`src/rtl/box_motion_ctrl.sv`:
```
// Frame-rate box position controller: once per frame (during vblank) computes the
// next box origin in auto-bounce or manual mode and commits it 3 clocks after frame_start.
module box_motion_ctrl #(
  parameter int H_ACTIVE   = 640,
  parameter int V_ACTIVE   = 480,
  parameter int BOX_WIDTH  = 100,
  parameter int BOX_HEIGHT = 100,
  parameter int INIT_X     = 200,
  parameter int INIT_Y     = 150
) (
  input  logic       clk,
  input  logic       rst_n,
  input  logic       frame_start,
  input  logic       auto_en,
  input  logic       btn_up,
  input  logic       btn_down,
  input  logic       btn_left,
  input  logic       btn_right,
  input  logic [3:0] speed,
  output logic [9:0] box_x,
  output logic [9:0] box_y,
  output logic       update_done,
  output logic       overrun
);

  localparam logic [10:0] X_MAX = 11'(H_ACTIVE - BOX_WIDTH);
  localparam logic [10:0] Y_MAX = 11'(V_ACTIVE - BOX_HEIGHT);

  typedef enum logic [1:0] {IDLE, CALC_X, CALC_Y, COMMIT} state_e;

  // dir: 1 = moving toward larger coordinates
  typedef struct packed {
    logic [9:0] pos;
    logic       dir;
  } axis_t;

  // One axis step; every result is clamped to [0, lim] so a misconfigured
  // out-of-range position is pulled back on the next update.
  function automatic axis_t axis_step(input logic [9:0] pos, input logic [10:0] lim,
                                      input logic [3:0] spd, input logic auto,
                                      input logic dir, input logic inc, input logic dec);
    logic [10:0] p, s, sum, dif;
    axis_t r;
    p   = {1'b0, pos};
    s   = {7'b0, spd};
    sum = p + s;
    dif = p - s;
    r.dir = dir;
    r.pos = (p > lim) ? lim[9:0] : pos;
    if (auto) begin
      if (spd != 4'd0) begin
        if (dir) begin
          if (sum >= lim) begin
            r.pos = lim[9:0];
            r.dir = 1'b0;
          end else begin
            r.pos = sum[9:0];
          end
        end else if (p <= s) begin
          r.pos = 10'd0;
          r.dir = 1'b1;
        end else begin
          r.pos = (dif > lim) ? lim[9:0] : dif[9:0];
        end
      end
    end else if (inc && !dec) begin
      r.pos = (sum > lim) ? lim[9:0] : sum[9:0];
    end else if (dec && !inc) begin
      r.pos = (p <= s) ? 10'd0 : ((dif > lim) ? lim[9:0] : dif[9:0]);
    end
    return r;
  endfunction

  state_e     state_q, state_d;
  logic       auto_q, auto_d;
  logic [3:0] btn_q, btn_d;     // {up, down, left, right}
  logic [3:0] spd_q, spd_d;
  axis_t      nx_q, nx_d, ny_q, ny_d;
  logic       dir_x_q, dir_x_d, dir_y_q, dir_y_d;
  logic [9:0] box_x_q, box_x_d, box_y_q, box_y_d;
  logic       update_done_q, update_done_d;
  logic       overrun_q, overrun_d;

  always_comb begin
    state_d       = state_q;
    auto_d        = auto_q;
    btn_d         = btn_q;
    spd_d         = spd_q;
    nx_d          = nx_q;
    ny_d          = ny_q;
    dir_x_d       = dir_x_q;
    dir_y_d       = dir_y_q;
    box_x_d       = box_x_q;
    box_y_d       = box_y_q;
    update_done_d = 1'b0;
    overrun_d     = overrun_q;

    // A pulse outside IDLE is dropped, never queued.
    if (frame_start && state_q != IDLE) overrun_d = 1'b1;

    case (state_q)
      IDLE: if (frame_start) begin
        auto_d  = auto_en;
        btn_d   = {btn_up, btn_down, btn_left, btn_right};
        spd_d   = speed;
        state_d = CALC_X;
      end
      CALC_X: begin
        nx_d    = axis_step(box_x_q, X_MAX, spd_q, auto_q, dir_x_q, btn_q[0], btn_q[1]);
        state_d = CALC_Y;
      end
      CALC_Y: begin
        ny_d    = axis_step(box_y_q, Y_MAX, spd_q, auto_q, dir_y_q, btn_q[2], btn_q[3]);
        state_d = COMMIT;
      end
      COMMIT: begin
        box_x_d       = nx_q.pos;
        box_y_d       = ny_q.pos;
        dir_x_d       = nx_q.dir;
        dir_y_d       = ny_q.dir;
        update_done_d = 1'b1;
        state_d       = IDLE;
      end
      default: state_d = IDLE;
    endcase
  end

  always_ff @(posedge clk or negedge rst_n) begin
    if (!rst_n) begin
      state_q       <= IDLE;
      auto_q        <= 1'b0;
      btn_q         <= '0;
      spd_q         <= '0;
      nx_q          <= '0;
      ny_q          <= '0;
      dir_x_q       <= 1'b1;
      dir_y_q       <= 1'b1;
      box_x_q       <= 10'(INIT_X);
      box_y_q       <= 10'(INIT_Y);
      update_done_q <= 1'b0;
      overrun_q     <= 1'b0;
    end else begin
      state_q       <= state_d;
      auto_q        <= auto_d;
      btn_q         <= btn_d;
      spd_q         <= spd_d;
      nx_q          <= nx_d;
      ny_q          <= ny_d;
      dir_x_q       <= dir_x_d;
      dir_y_q       <= dir_y_d;
      box_x_q       <= box_x_d;
      box_y_q       <= box_y_d;
      update_done_q <= update_done_d;
      overrun_q     <= overrun_d;
    end
  end

  assign box_x       = box_x_q;
  assign box_y       = box_y_q;
  assign update_done = update_done_q;
  assign overrun     = overrun_q;

endmodule

```
`config.mk`:
```
export PLATFORM = ihp-sg13g2
export DESIGN_NAME = box_motion_ctrl
export DESIGN_NICKNAME = d
export VERILOG_FILES = /design/src/rtl/box_motion_ctrl.sv
export SDC_FILE = /design/constraint.sdc
export NUM_CORES = 1
export LEC_CHECK = 0
export BUFFER_PORTS_ARGS = -buffer_cell sg13g2_buf_4
export CAP_MARGIN = 40
export CORE_ASPECT_RATIO = 2
export CORE_UTILIZATION = 60
export CTS_BUF_LIST = sg13g2_buf_4 sg13g2_buf_8
export DETAILED_ROUTE_END_ITERATION = 12
export PLACE_DENSITY = 0.8
export SYNTH_ARGS = -nofsm -noshare
export SYNTH_HDL_FRONTEND = slang
export SYNTH_SLANG_ARGS = --single-unit
```
`constraint.sdc`:
```
create_clock -name clk -period 2.72 [get_ports clk]
set_input_delay 0.544 -clock clk [delete_from_list [all_inputs] [get_ports clk]]
set_output_delay 0.544 -clock clk [all_outputs]
set_load 0.005 [all_outputs]
```
==> results of run 1 <==
stage by stage:
step / area, µm² / total power, mW / std cells
finish: 9060 / 5.52 / 692
detailed placement: 8840 / 5.01 / 682
floorplan: 8670 / 4.27 / 666
global route: 9060 / 5.89 / 692
CTS: 9060 / 5.47 / 692
global placement: 8840 / 4.92 / 682
worst max-delay path by stage:
stage / startpoint / to / slack [ns] / depth (start not counted)
2_1_floorplan: box_y[0] / ny_q[2] / 0.97 / 12
6_report: spd_q[0] / nx_q[9] / 0.37 / 11
4_1_cts: spd_q[0] / nx_q[9] / 0.43 / 11
3_5_place_dp: spd_q[0] / nx_q[9] / 0.45 / 11
3_3_place_gp: spd_q[0] / nx_q[9] / 0.56 / 11
5_1_grt: spd_q[0] / nx_q[1] / 0.17 / 11
Yosys cell counts (all sizes together):
cell | instances | area, µm²
nor2b | 16 | 152
a221oi | 24 | 348
nor4 | 4 | 54.4
dfrbpq | 55 | 2690
mux2 | 24 | 435
a22oi | 12 | 130
nand3 | 18 | 163
and2 | 23 | 212
a21o | 19 | 241
nor3 | 23 | 209
nand2b | 22 | 200
nand2 | 67 | 486
nor2 | 62 | 454
nand4 | 11 | 120
xnor2 | 19 | 276
tielo | 1 | 7.26
and3 | 7 | 88.9
a21oi | 47 | 448
or3 | 4 | 50.8
xor2 | 7 | 102
buf | 65 | 651
nand3b | 5 | 63.5
or4 | 2 | 29.0
inv | 38 | 207
and4 | 4 | 58.1
o21ai | 78 | 708
or2 | 9 | 81.6
report_power, final:
group,internal (mW),switching (mW),total (mW)
clock network,0.245,0.205,0.450
logic,1.27,1.89,3.17
registers,1.63,0.269,1.90
area by class of cell:
type                    count  area share, %
clock buffers               9           2.34
clock inverters             1         0.0601
inverters                  38           2.28
multi-input cells         507           56.4
flip-flops and latches     55           29.7
tie cells                   1         0.0801
repair buffers             81           9.05
per-layer routing:
metal / wire length [µm] / vias to the layer above / part of all wire (%)
Metal5: 18 / - / 0.091
Metal1: - / 2383 / -
Metal2: 10500 / 2330 / 53
Metal3: 6100 / 409 / 31
Metal4: 3110 / 4 / 16
kinds of logic (layout without fill, tap and decap cells):
kind of cell           after synthesis  after routing  share of synthesized area (%)
AND/OR/NAND/NOR                    277            277                           27.9
buffers and inverters              103            129                           9.90
flip-flops                          55             55                           31.1
other                                1              1                         0.0837
XOR/XNOR                            26             26                           4.35
multiplexers                        24             24                           5.02
AO/OA/AOI/OAI                      180            180                           21.6
flip-flops by register name (all words and copies together), names as in the netlist:
register and count:
dir_y_q 1, auto_q 1, nx_q 11, ny_q 10, state_q 2, dir_x_q 1, btn_q 4, box_y 9
update_done 1, box_x 10, spd_q 4, overrun 1
==> key figures, run 1 <==
Timing
  – Setup violations, final: 0
  – Setup TNS Final: 0 ns
  – Final worst slack: 0.372 ns
  – Slew Limit Fails: 0
  – Fmax: 426 MHz
  – Pins over their fanout limit: 0
  – Slew margin rel.: 79.1%
  – Slew @ Worst Pin: 0.524 ns
  – RSZ-0062 raised after global routing: false
  – Final Hold Fails: 0
  – Crit share post-route: 86.3%
  – WHS: 0.282 ns
  – Final Skew: 0.00216 ns
  – Period minus WS final: 2.35 ns

Clocking
  – TritonCTS Buffers: 9
  – Clk buf depth: 2
  – Clock transition at path regs: 0.03 ns
  – Insertion delay to the later sink of the worst-skew pair: 0.18 ns
  – CTS tree: built
  – Resize count post-CTS: 0
  – CTS Hold Bufs: 0
  – CTS sink cnt: 55
  – Post-CTS setup buffers: 0
  – Root buffer cell: buf_8
  – H-tree lvl count: 3

Drt
  – Vias/cell: 7.41
  – Final wirelength: 19800 µm
  – Post-route ant nets: 0
  – Per-cell routed wire length: 28.6 µm
  – Via count: 5126
  – Post-route DRC: 0
  – First DRT Iteration DRCs: 561
  – DR pass1 iterations: 5

Placement
  – Port Buffer Count: 32
  – DP HPWL: 16100 µm
  – Gpl congestion: 0.493
  – Worst slack, placed: 0.451 ns

Layout
  – Register area: 2690 µm²
  – Most frequent cells in the layout: o21ai_1 (78), nand2_1 (67), nor2_1 (61)
  – Area Overhead vs Synth: 4.46%
  – Fillers: 777
  – Finished Core Util: 64.5%
  – Fin nets: 705
  – # diodes: 0
  – Commonest non-fill, non-tap cell in the layout: o21ai_1
  – Layout cell share with drive strength beyond 1: 7.37%
  – Area of the multi-input gates: 5110 µm²

GRT
  – Pin count of the biggest net entering global routing: 9
  – Initial antenna violation count: 0
  – Metal2 usage in global routing: 33.3%
  – Gr busiest metal: Metal2
  – GR Util All Layers: 11.2%
  – Grt total ovfl: 0
  – Global-route wire length before repair: 30700 µm
  – Vias in the first global route: 4531
  – Metal3 Usage GRT: 11.5%
  – Metal4 usage: 2.62%

Hold path
  – Hold Startpoint: ny_q[0]
  – Hold Path Class: reg -> reg
  – Hold-critical path depth: 1
  – Hold EP: dir_y_q

Synth
  – Gate Count Post-Synth: 666
  – Sequential fraction of the synthesis area: 31.1%
  – Synthesized area: 8670 µm²
  – Synth Area per Inst: 13.0 µm²
  – Yosys cell types: 36
  – Yosys warns: 1
  – Post-Syn Nets: 678
  – Synthesized flop and latch total: 55

Critical path
  – Critical path capture point type: flop
  – Worst Reg2Reg Path Length in Cells: 11
  – Crit path max-delay family: compound AO/OA/AOI/OAI gates
  – FF-to-FF Start: spd_q[0]
  – Crit path DAT: 2.41 ns
  – CP cell instances: buf_1 > buf_1 > nand2b_1 > a221oi_1 > o21ai_1 > a21oi_2 > nand2b_1 > xnor2_1 > o21ai_1 > a221oi_1 > and2_1
  – Largest stage delay on the critical path: 0.33 ns
  – Worst path slowest cell: a221oi_1
  – Critical path class: reg -> reg
  – Reg2reg setup slack: 0.37 ns
  – Critical path startpoint category: flop
  – WP data required: 2.78 ns
  – End of the worst register-to-register path: nx_q[9]
  – CP max FO: 8
  – Buf/Inv on CP: 2

Status
  – Outcome: complete, no violations

Floorplan
  – Initial Utilization: 61.7%
  – FP Rows: 44
  – I/O pin count: 34
  – Die boundary width: 120 µm
  – Total core area: 14100 µm²
  – Die area: 24600 µm²
  – Die height: 205 µm
  – Number of well taps: 0

Run
  – Max_cap viols: 0

Power
  – Peak supply drop: 12000 µV
  – PwrDens: 609 nW/µm²
  – P_leak: 351 nW
No activity file was read; power rests on OpenSTA's default activity.
==> run 2: changes to the inputs <==
Settings changed: ABC_CLOCK_PERIOD_IN_PS set to 2720, PLACE_DENSITY 0.8 to not set, PLACE_DENSITY_LB_ADDON set to 0.25.
==> key figures, run 2 (synthesis gave the netlist of run 1 again) <==
Status
  – Outcome: complete, no violations (unchanged)

Placement
  – Gpl congestion: 0.577 (was 0.493)
  – Port Buffer Count: 32 (unchanged)
  – Placed Area: 8850 µm² (was 8840 µm²)
  – Placed Cells: 683 (was 682)
  – Worst slack, placed: 0.429 ns (was 0.451 ns)
  – DP HPWL: 15800 µm (was 16100 µm)

Hold path
  – Hold-critical path depth: 1 (unchanged)
  – Hold Path Class: reg -> reg (unchanged)
  – Hold EP: box_x[6] (was dir_y_q)
  – Hold Startpoint: nx_q[7] (was ny_q[0])

Timing
  – Pins over their fanout limit: 0 (unchanged)
  – Final worst slack: 0.373 ns (was 0.372 ns)
  – Period minus WS final: 2.35 ns (about the same)
  – Final Skew: 0.00445 ns (was 0.00216 ns)
  – RSZ-0062 raised after global routing: false (unchanged)
  – Final Hold Fails: 0 (unchanged)
  – Setup TNS Final: 0 ns (unchanged)
  – Fmax: 426 MHz (about the same)
  – Slew @ Worst Pin: 0.557 ns (was 0.524 ns)
  – Setup violations, final: 0 (unchanged)
  – Slew Limit Fails: 0 (unchanged)
  – Slew margin rel.: 77.8% (was 79.1%)
  – Crit share post-route: 86.3% (about the same)

Clocking
  – CTS tree: built (unchanged)
  – TritonCTS Buffers: 9 (unchanged)
  – Clock transition at path regs: 0.03 ns (about the same)
  – Post-CTS setup buffers: 0 (unchanged)
  – Root buffer cell: buf_8 (unchanged)
  – Resize count post-CTS: 0 (unchanged)
  – CTS sink cnt: 55 (unchanged)
  – CTS Hold Bufs: 0 (unchanged)
  – H-tree lvl count: 3 (unchanged)
  – Insertion delay to the later sink of the worst-skew pair: 0.18 ns (about the same)
  – Clk buf depth: 2 (unchanged)

Power
  – P_leak: 352 nW (was 351 nW)
  – PwrDens: 607 nW/µm² (was 609 nW/µm²)
  – Peak supply drop: 6310 µV (was 12000 µV)

Critical path
  – WP data required: 2.78 ns (about the same)
  – Reg2reg setup slack: 0.37 ns (about the same)
  – End of the worst register-to-register path: ny_q[2] (was nx_q[9])
  – Critical path startpoint category: flop (unchanged)
  – FF-to-FF Start: spd_q[1] (was spd_q[0])
  – Critical path capture point type: flop (unchanged)
  – CP max FO: 8 (unchanged)
  – Worst Reg2Reg Path Length in Cells: 10 (was 11)
  – Crit path DAT: 2.40 ns (was 2.41 ns)
  – Critical path class: reg -> reg (unchanged)

Floorplan
  – Die area: 24600 µm² (unchanged)
  – Number of well taps: 0 (unchanged)
  – FP Rows: 44 (unchanged)
  – Die boundary width: 120 µm (unchanged)
  – I/O pin count: 34 (unchanged)
  – Initial Utilization: 61.7% (unchanged)
  – Total core area: 14100 µm² (unchanged)
  – Die height: 205 µm (unchanged)

Drt
  – Via count: 5052 (was 5126)
  – Final wirelength: 19500 µm (was 19800 µm)
  – Post-route DRC: 0 (unchanged)
  – DR pass1 iterations: 5 (unchanged)
  – Vias/cell: 7.29 (was 7.41)
  – Per-cell routed wire length: 28.2 µm (was 28.6 µm)
  – Post-route ant nets: 0 (unchanged)
  – First DRT Iteration DRCs: 470 (was 561)

GRT
  – Global-route wire length before repair: 30500 µm (was 30700 µm)
  – Vias in the first global route: 4603 (was 4531)
  – Grt total ovfl: 0 (unchanged)
  – GR Util All Layers: 11.1% (was 11.2%)
  – Initial antenna violation count: 0 (unchanged)
  – Pin count of the biggest net entering global routing: 9 (unchanged)

Layout
  – Fillers: 780 (was 777)
  – Commonest non-fill, non-tap cell in the layout: o21ai_1 (unchanged)
  – Register area: 2690 µm² (unchanged)
  – Most frequent cells in the layout: o21ai_1 (78), nand2_1 (67), nor2_1 (61) (unchanged)
  – Fin nets: 706 (was 705)
  – # diodes: 0 (unchanged)
  – Largest Register: nx_q (unchanged)
  – Cell area after layout: 9070 µm² (was 9060 µm²)
  – Area of the multi-input gates: 5110 µm² (unchanged)
  – Finished Layout Cells: 693 (was 692)
  – Layout cell share with drive strength beyond 1: 7.50% (was 7.37%)
  – Largest register FFs: 11 (unchanged)
  – Area Overhead vs Synth: 4.56% (was 4.46%)

Run
  – Max_cap viols: 0 (unchanged)
[run 2: cell count changes in the layout (fill, tap and decap cells not counted), sizes merged]
cell,delta
buf,+1
[run 2: layout make-up]
| class | count | area share, % |
|---|---|---|
| Tie cell | 1 | 0.0800 |
| Timing Repair Buffer | 82 | 9.15 |
| Clock inverter | 1 | 0.0600 |
| Sequential cell | 55 | 29.7 |
| Multi-Input combinational cell | 507 | 56.4 |
| Clock buffer | 9 | 2.34 |
| Inverter | 38 | 2.28 |
[run 2: worst max-delay path: stages, from the launching register on]
cell and delay [ns]:
dfrbpq_1 0.25, buf_1 0.20, nand3b_1 0.20, and2_2 0.16, a21o_1 0.13, a21o_1 0.11, a221oi_1 0.47, and2_2 0.29
o21ai_1 0.08, a221oi_1 0.17, and4_1 0.19
[run 2: how the worst max path moves through the flow]
stage,slack [ns],to,startpoint,depth (start not counted)
CTS,0.41,ny_q[2],spd_q[1],10
global route,0.22,ny_q[2],spd_q[1],10
detailed placement,0.43,ny_q[2],spd_q[1],10
finish,0.37,ny_q[2],spd_q[1],10
global placement,0.51,ny_q[2],spd_q[1],10
floorplan,0.97,ny_q[2],box_y[0],12
[run 2: where the power goes]
| group | internal (mW) | switching, mW |
|---|---|---|
| logic | 1.27 | 1.91 |
| registers | 1.63 | 0.247 |
| clock network | 0.245 | 0.198 |
| total | 3.15 | 2.35 |
[run 2: routing by layer]
| layer | up-vias | track usage, % | routed length [µm] |
|---|---|---|---|
| Metal1 | 2388 | - | - |
| Metal3 | 370 | 12.1 | 6330 |
| Metal5 | - | 0 | 0 |
| Metal4 | 2 | 2.92 | 3080 |
| Metal2 | 2292 | 31.7 | 10100 |
[run 2: metrics by stage]
| step | power [mW] | hold slack, ns | utilization (%) |
|---|---|---|---|
| after floorplan | 4.27 | 0.255 | - |
| after global placement | 4.92 | 0.268 | 63.0 |
| after detailed placement | 4.99 | 0.270 | 63.0 |
| after CTS | 5.45 | 0.283 | 64.5 |
| after global routing | 5.87 | 0.295 | 64.5 |
| final | 5.50 | 0.281 | 64.5 |
==> run 3: changes to the inputs <==
Settings changed: CORE_ASPECT_RATIO 2 to not set, CORE_UTILIZATION 60 to 40, SETUP_SLACK_MARGIN set to 0.5.
==> key figures, run 3 (synthesis gave the netlist of run 1 again) <==
Status
  – Outcome: complete, no violations (unchanged)

GRT
  – GR Util All Layers: 7.85% (was 11.1%)
  – Vias in the first global route: 4858 (was 4603)
  – Global-route wire length before repair: 31200 µm (was 30500 µm)
  – Grt total ovfl: 0 (unchanged)
  – Initial antenna violation count: 0 (unchanged)
  – Pin count of the biggest net entering global routing: 9 (unchanged)

Critical path
  – Crit path DAT: 2.16 ns (was 2.40 ns)
  – WP data required: 2.78 ns (about the same)
  – Largest stage delay on the critical path: 0.18 ns (was 0.47 ns)
  – Critical path startpoint category: flop (unchanged)
  – Setup crit start: spd_q[2] (was spd_q[1])
  – Worst path slowest cell: dfrbpq_1 (was a221oi_1)
  – CP max FO: 8 (unchanged)
  – Critical path capture point type: flop (unchanged)
  – FF-to-FF Start: spd_q[2] (was spd_q[1])
  – CP cell instances: buf_1 > buf_2 > inv_1 > a221oi_1 > buf_2 > buf_1 > o21ai_1 > buf_4 > a21oi_2 > nand2b_1 > xnor2_1 > o21ai_1 > a221oi_1 > and2_1 (was buf_1 > nand3b_1 > and2_2 > a21o_1 > a21o_1 > a221oi_1 > and2_2 > o21ai_1 > a221oi_1 > and4_1)
  – Critical path class: reg -> reg (unchanged)

Power
  – Peak supply drop: 11000 µV (was 6310 µV)
  – PwrDens: 604 nW/µm² (was 607 nW/µm²)
  – P_leak: 776 nW (was 352 nW)
  – Tot Pwr: 5.57 mW (was 5.50 mW)

Floorplan
  – Die height: 182 µm (was 205 µm)
  – I/O pin count: 34 (unchanged)
  – Die area: 33200 µm² (was 24600 µm²)
  – Die boundary width: 182 µm (was 120 µm)
  – Number of well taps: 0 (unchanged)
  – Total core area: 21100 µm² (was 14100 µm²)
  – FP Rows: 38 (was 44)
  – Initial Utilization: 41.1% (was 61.7%)

Run
  – Max_cap viols: 0 (unchanged)

Layout
  – # diodes: 0 (unchanged)
  – Layout cell share with drive strength beyond 1: 8.43% (was 7.50%)
  – Commonest non-fill, non-tap cell in the layout: o21ai_1 (unchanged)
  – Most frequent cells in the layout: o21ai_1 (78), nand2_1 (67), nor2_1 (61), buf_1 (61), dfrbpq_1 (55) (was o21ai_1 (78), nand2_1 (67), nor2_1 (61))
  – Largest Register: nx_q (unchanged)
  – Fillers: 1357 (was 780)
  – Largest register FFs: 11 (unchanged)
  – Area Overhead vs Synth: 6.40% (was 4.56%)
  – Finished Core Util: 43.7% (was 64.5%)
  – Fin nets: 725 (was 706)

Timing
  – Slew Limit Fails: 0 (unchanged)
  – RSZ-0062 raised after global routing: false (unchanged)
  – Setup violations, final: 0 (unchanged)
  – Crit share post-route: 77.1% (was 86.3%)
  – Final Skew: 0.00411 ns (was 0.00445 ns)
  – Final Hold Fails: 0 (unchanged)
  – Period minus WS final: 2.10 ns (was 2.35 ns)
  – Setup TNS Final: 0 ns (unchanged)
  – Slew margin rel.: 82.7% (was 77.8%)
  – WHS: 0.272 ns (was 0.281 ns)
  – Fmax: 477 MHz (was 426 MHz)
  – Slew @ Worst Pin: 0.433 ns (was 0.557 ns)
  – Pins over their fanout limit: 0 (unchanged)

Clocking
  – Clk buf depth: 2 (unchanged)
  – TritonCTS Buffers: 9 (unchanged)
  – Root buffer cell: buf_8 (unchanged)
  – Clock transition at path regs: 0.03 ns (about the same)
  – H-tree lvl count: 3 (unchanged)
  – CTS Hold Bufs: 0 (unchanged)
  – CTS tree: built (unchanged)
  – Insertion delay to the later sink of the worst-skew pair: 0.18 ns (about the same)
  – CTS sink cnt: 55 (unchanged)

Placement
  – DP HPWL: 15100 µm (was 15800 µm)
  – Gpl congestion: 0.479 (was 0.577)
  – Port Buffer Count: 32 (unchanged)

Drt
  – Via count: 4860 (was 5052)
  – Routed wl Metal4: 799 µm (was 3080 µm)
  – Final wirelength: 19400 µm (was 19500 µm)
  – Metal2 Wirelength: 9480 µm (was 10100 µm)
  – Per-cell routed wire length: 27.2 µm (was 28.2 µm)
  – Metal3 wire length: 9070 µm (was 6330 µm)
  – DR pass1 iterations: 5 (unchanged)
  – Post-route ant nets: 0 (unchanged)
  – First DRT Iteration DRCs: 417 (was 470)
  – Vias/cell: 6.83 (was 7.29)
  – Post-route DRC: 0 (unchanged)

Hold path
  – Hold Path Class: reg -> reg (unchanged)
  – Hold Startpoint: nx_q[4] (was nx_q[7])
## run 3: changes by cell type in the layout (fill, tap and decap cells not counted)
| cell | change |
|---|---|
| buf_4 | +1 |
| nor2b_1 | -1 |
| buf_1 | +12 |
| nor2b_2 | +1 |
| buf_2 | +6 |
## run 3: final timing paths
kind / to / slack (ns) / cells past startpoint
max in group asynchronous: box_y[1] / 1.42 / 4
setup / recovery: nx_q[9] / 0.62 / 14
hold / removal: box_x[3] / 0.27 / 1
hold reg to reg: box_x[3] / 0.27 / 1
setup reg to reg: nx_q[9] / 0.62 / 14
min in group asynchronous: state_q[0] / 0.56 / 1
## run 3: layout make-up
| class | instances | area (µm²) | share of cell area, % |
|---|---|---|---|
| inverter | 38 | 207 | 2.24 |
| clock buffer | 9 | 212 | 2.30 |
| sequential | 55 | 2690 | 29.2 |
| timing repair buffer | 101 | 985 | 10.7 |
| tie | 1 | 7.26 | 0.0787 |
| multi-input combinational | 507 | 5110 | 55.4 |
| clock inverter | 1 | 5.44 | 0.0590 |
## run 3: per-layer routing
metal / global-route usage [%] / part of all wire, %
Metal5: 0 / 0.077
Metal4: 0.176 / 4.1
Metal3: 12.9 / 47
Metal2: 19.0 / 49
## run 3: worst max-delay path, delay by kind of cell, from the launching register on
family	cells	cell delay, ns
buffers and inverters	6	0.76
AOI/OAI and AO/OA	5	0.69
and+or+nand+nor	2	0.24
DFF	1	0.18
xor gates and xnor gates	1	0.10
## run 3: per-stage QoR
step	setup WS, ns	std cells	instance area, µm²
floorplan	0.965	666	8670
global placement	0.619	686	8870
detailed placement	0.575	686	8870
CTS	0.549	696	9090
global route	0.459	712	9230
finish	0.622	712	9230
## run 3: timing repair
item | CTS | global route
endpoints found under the hold margin | 0 | 0
setup endpoints to repair | 0 | 19
gates resized for setup | 0 | 3
setup buffers | 0 | 16
## run 3: report_power, final
group          internal (mW)  total, mW  switching (mW)
Sequential              1.63       1.87           0.232
Combinational           1.34       3.26            1.92
Clock                  0.245      0.447           0.201
Total                   3.22       5.57            2.35
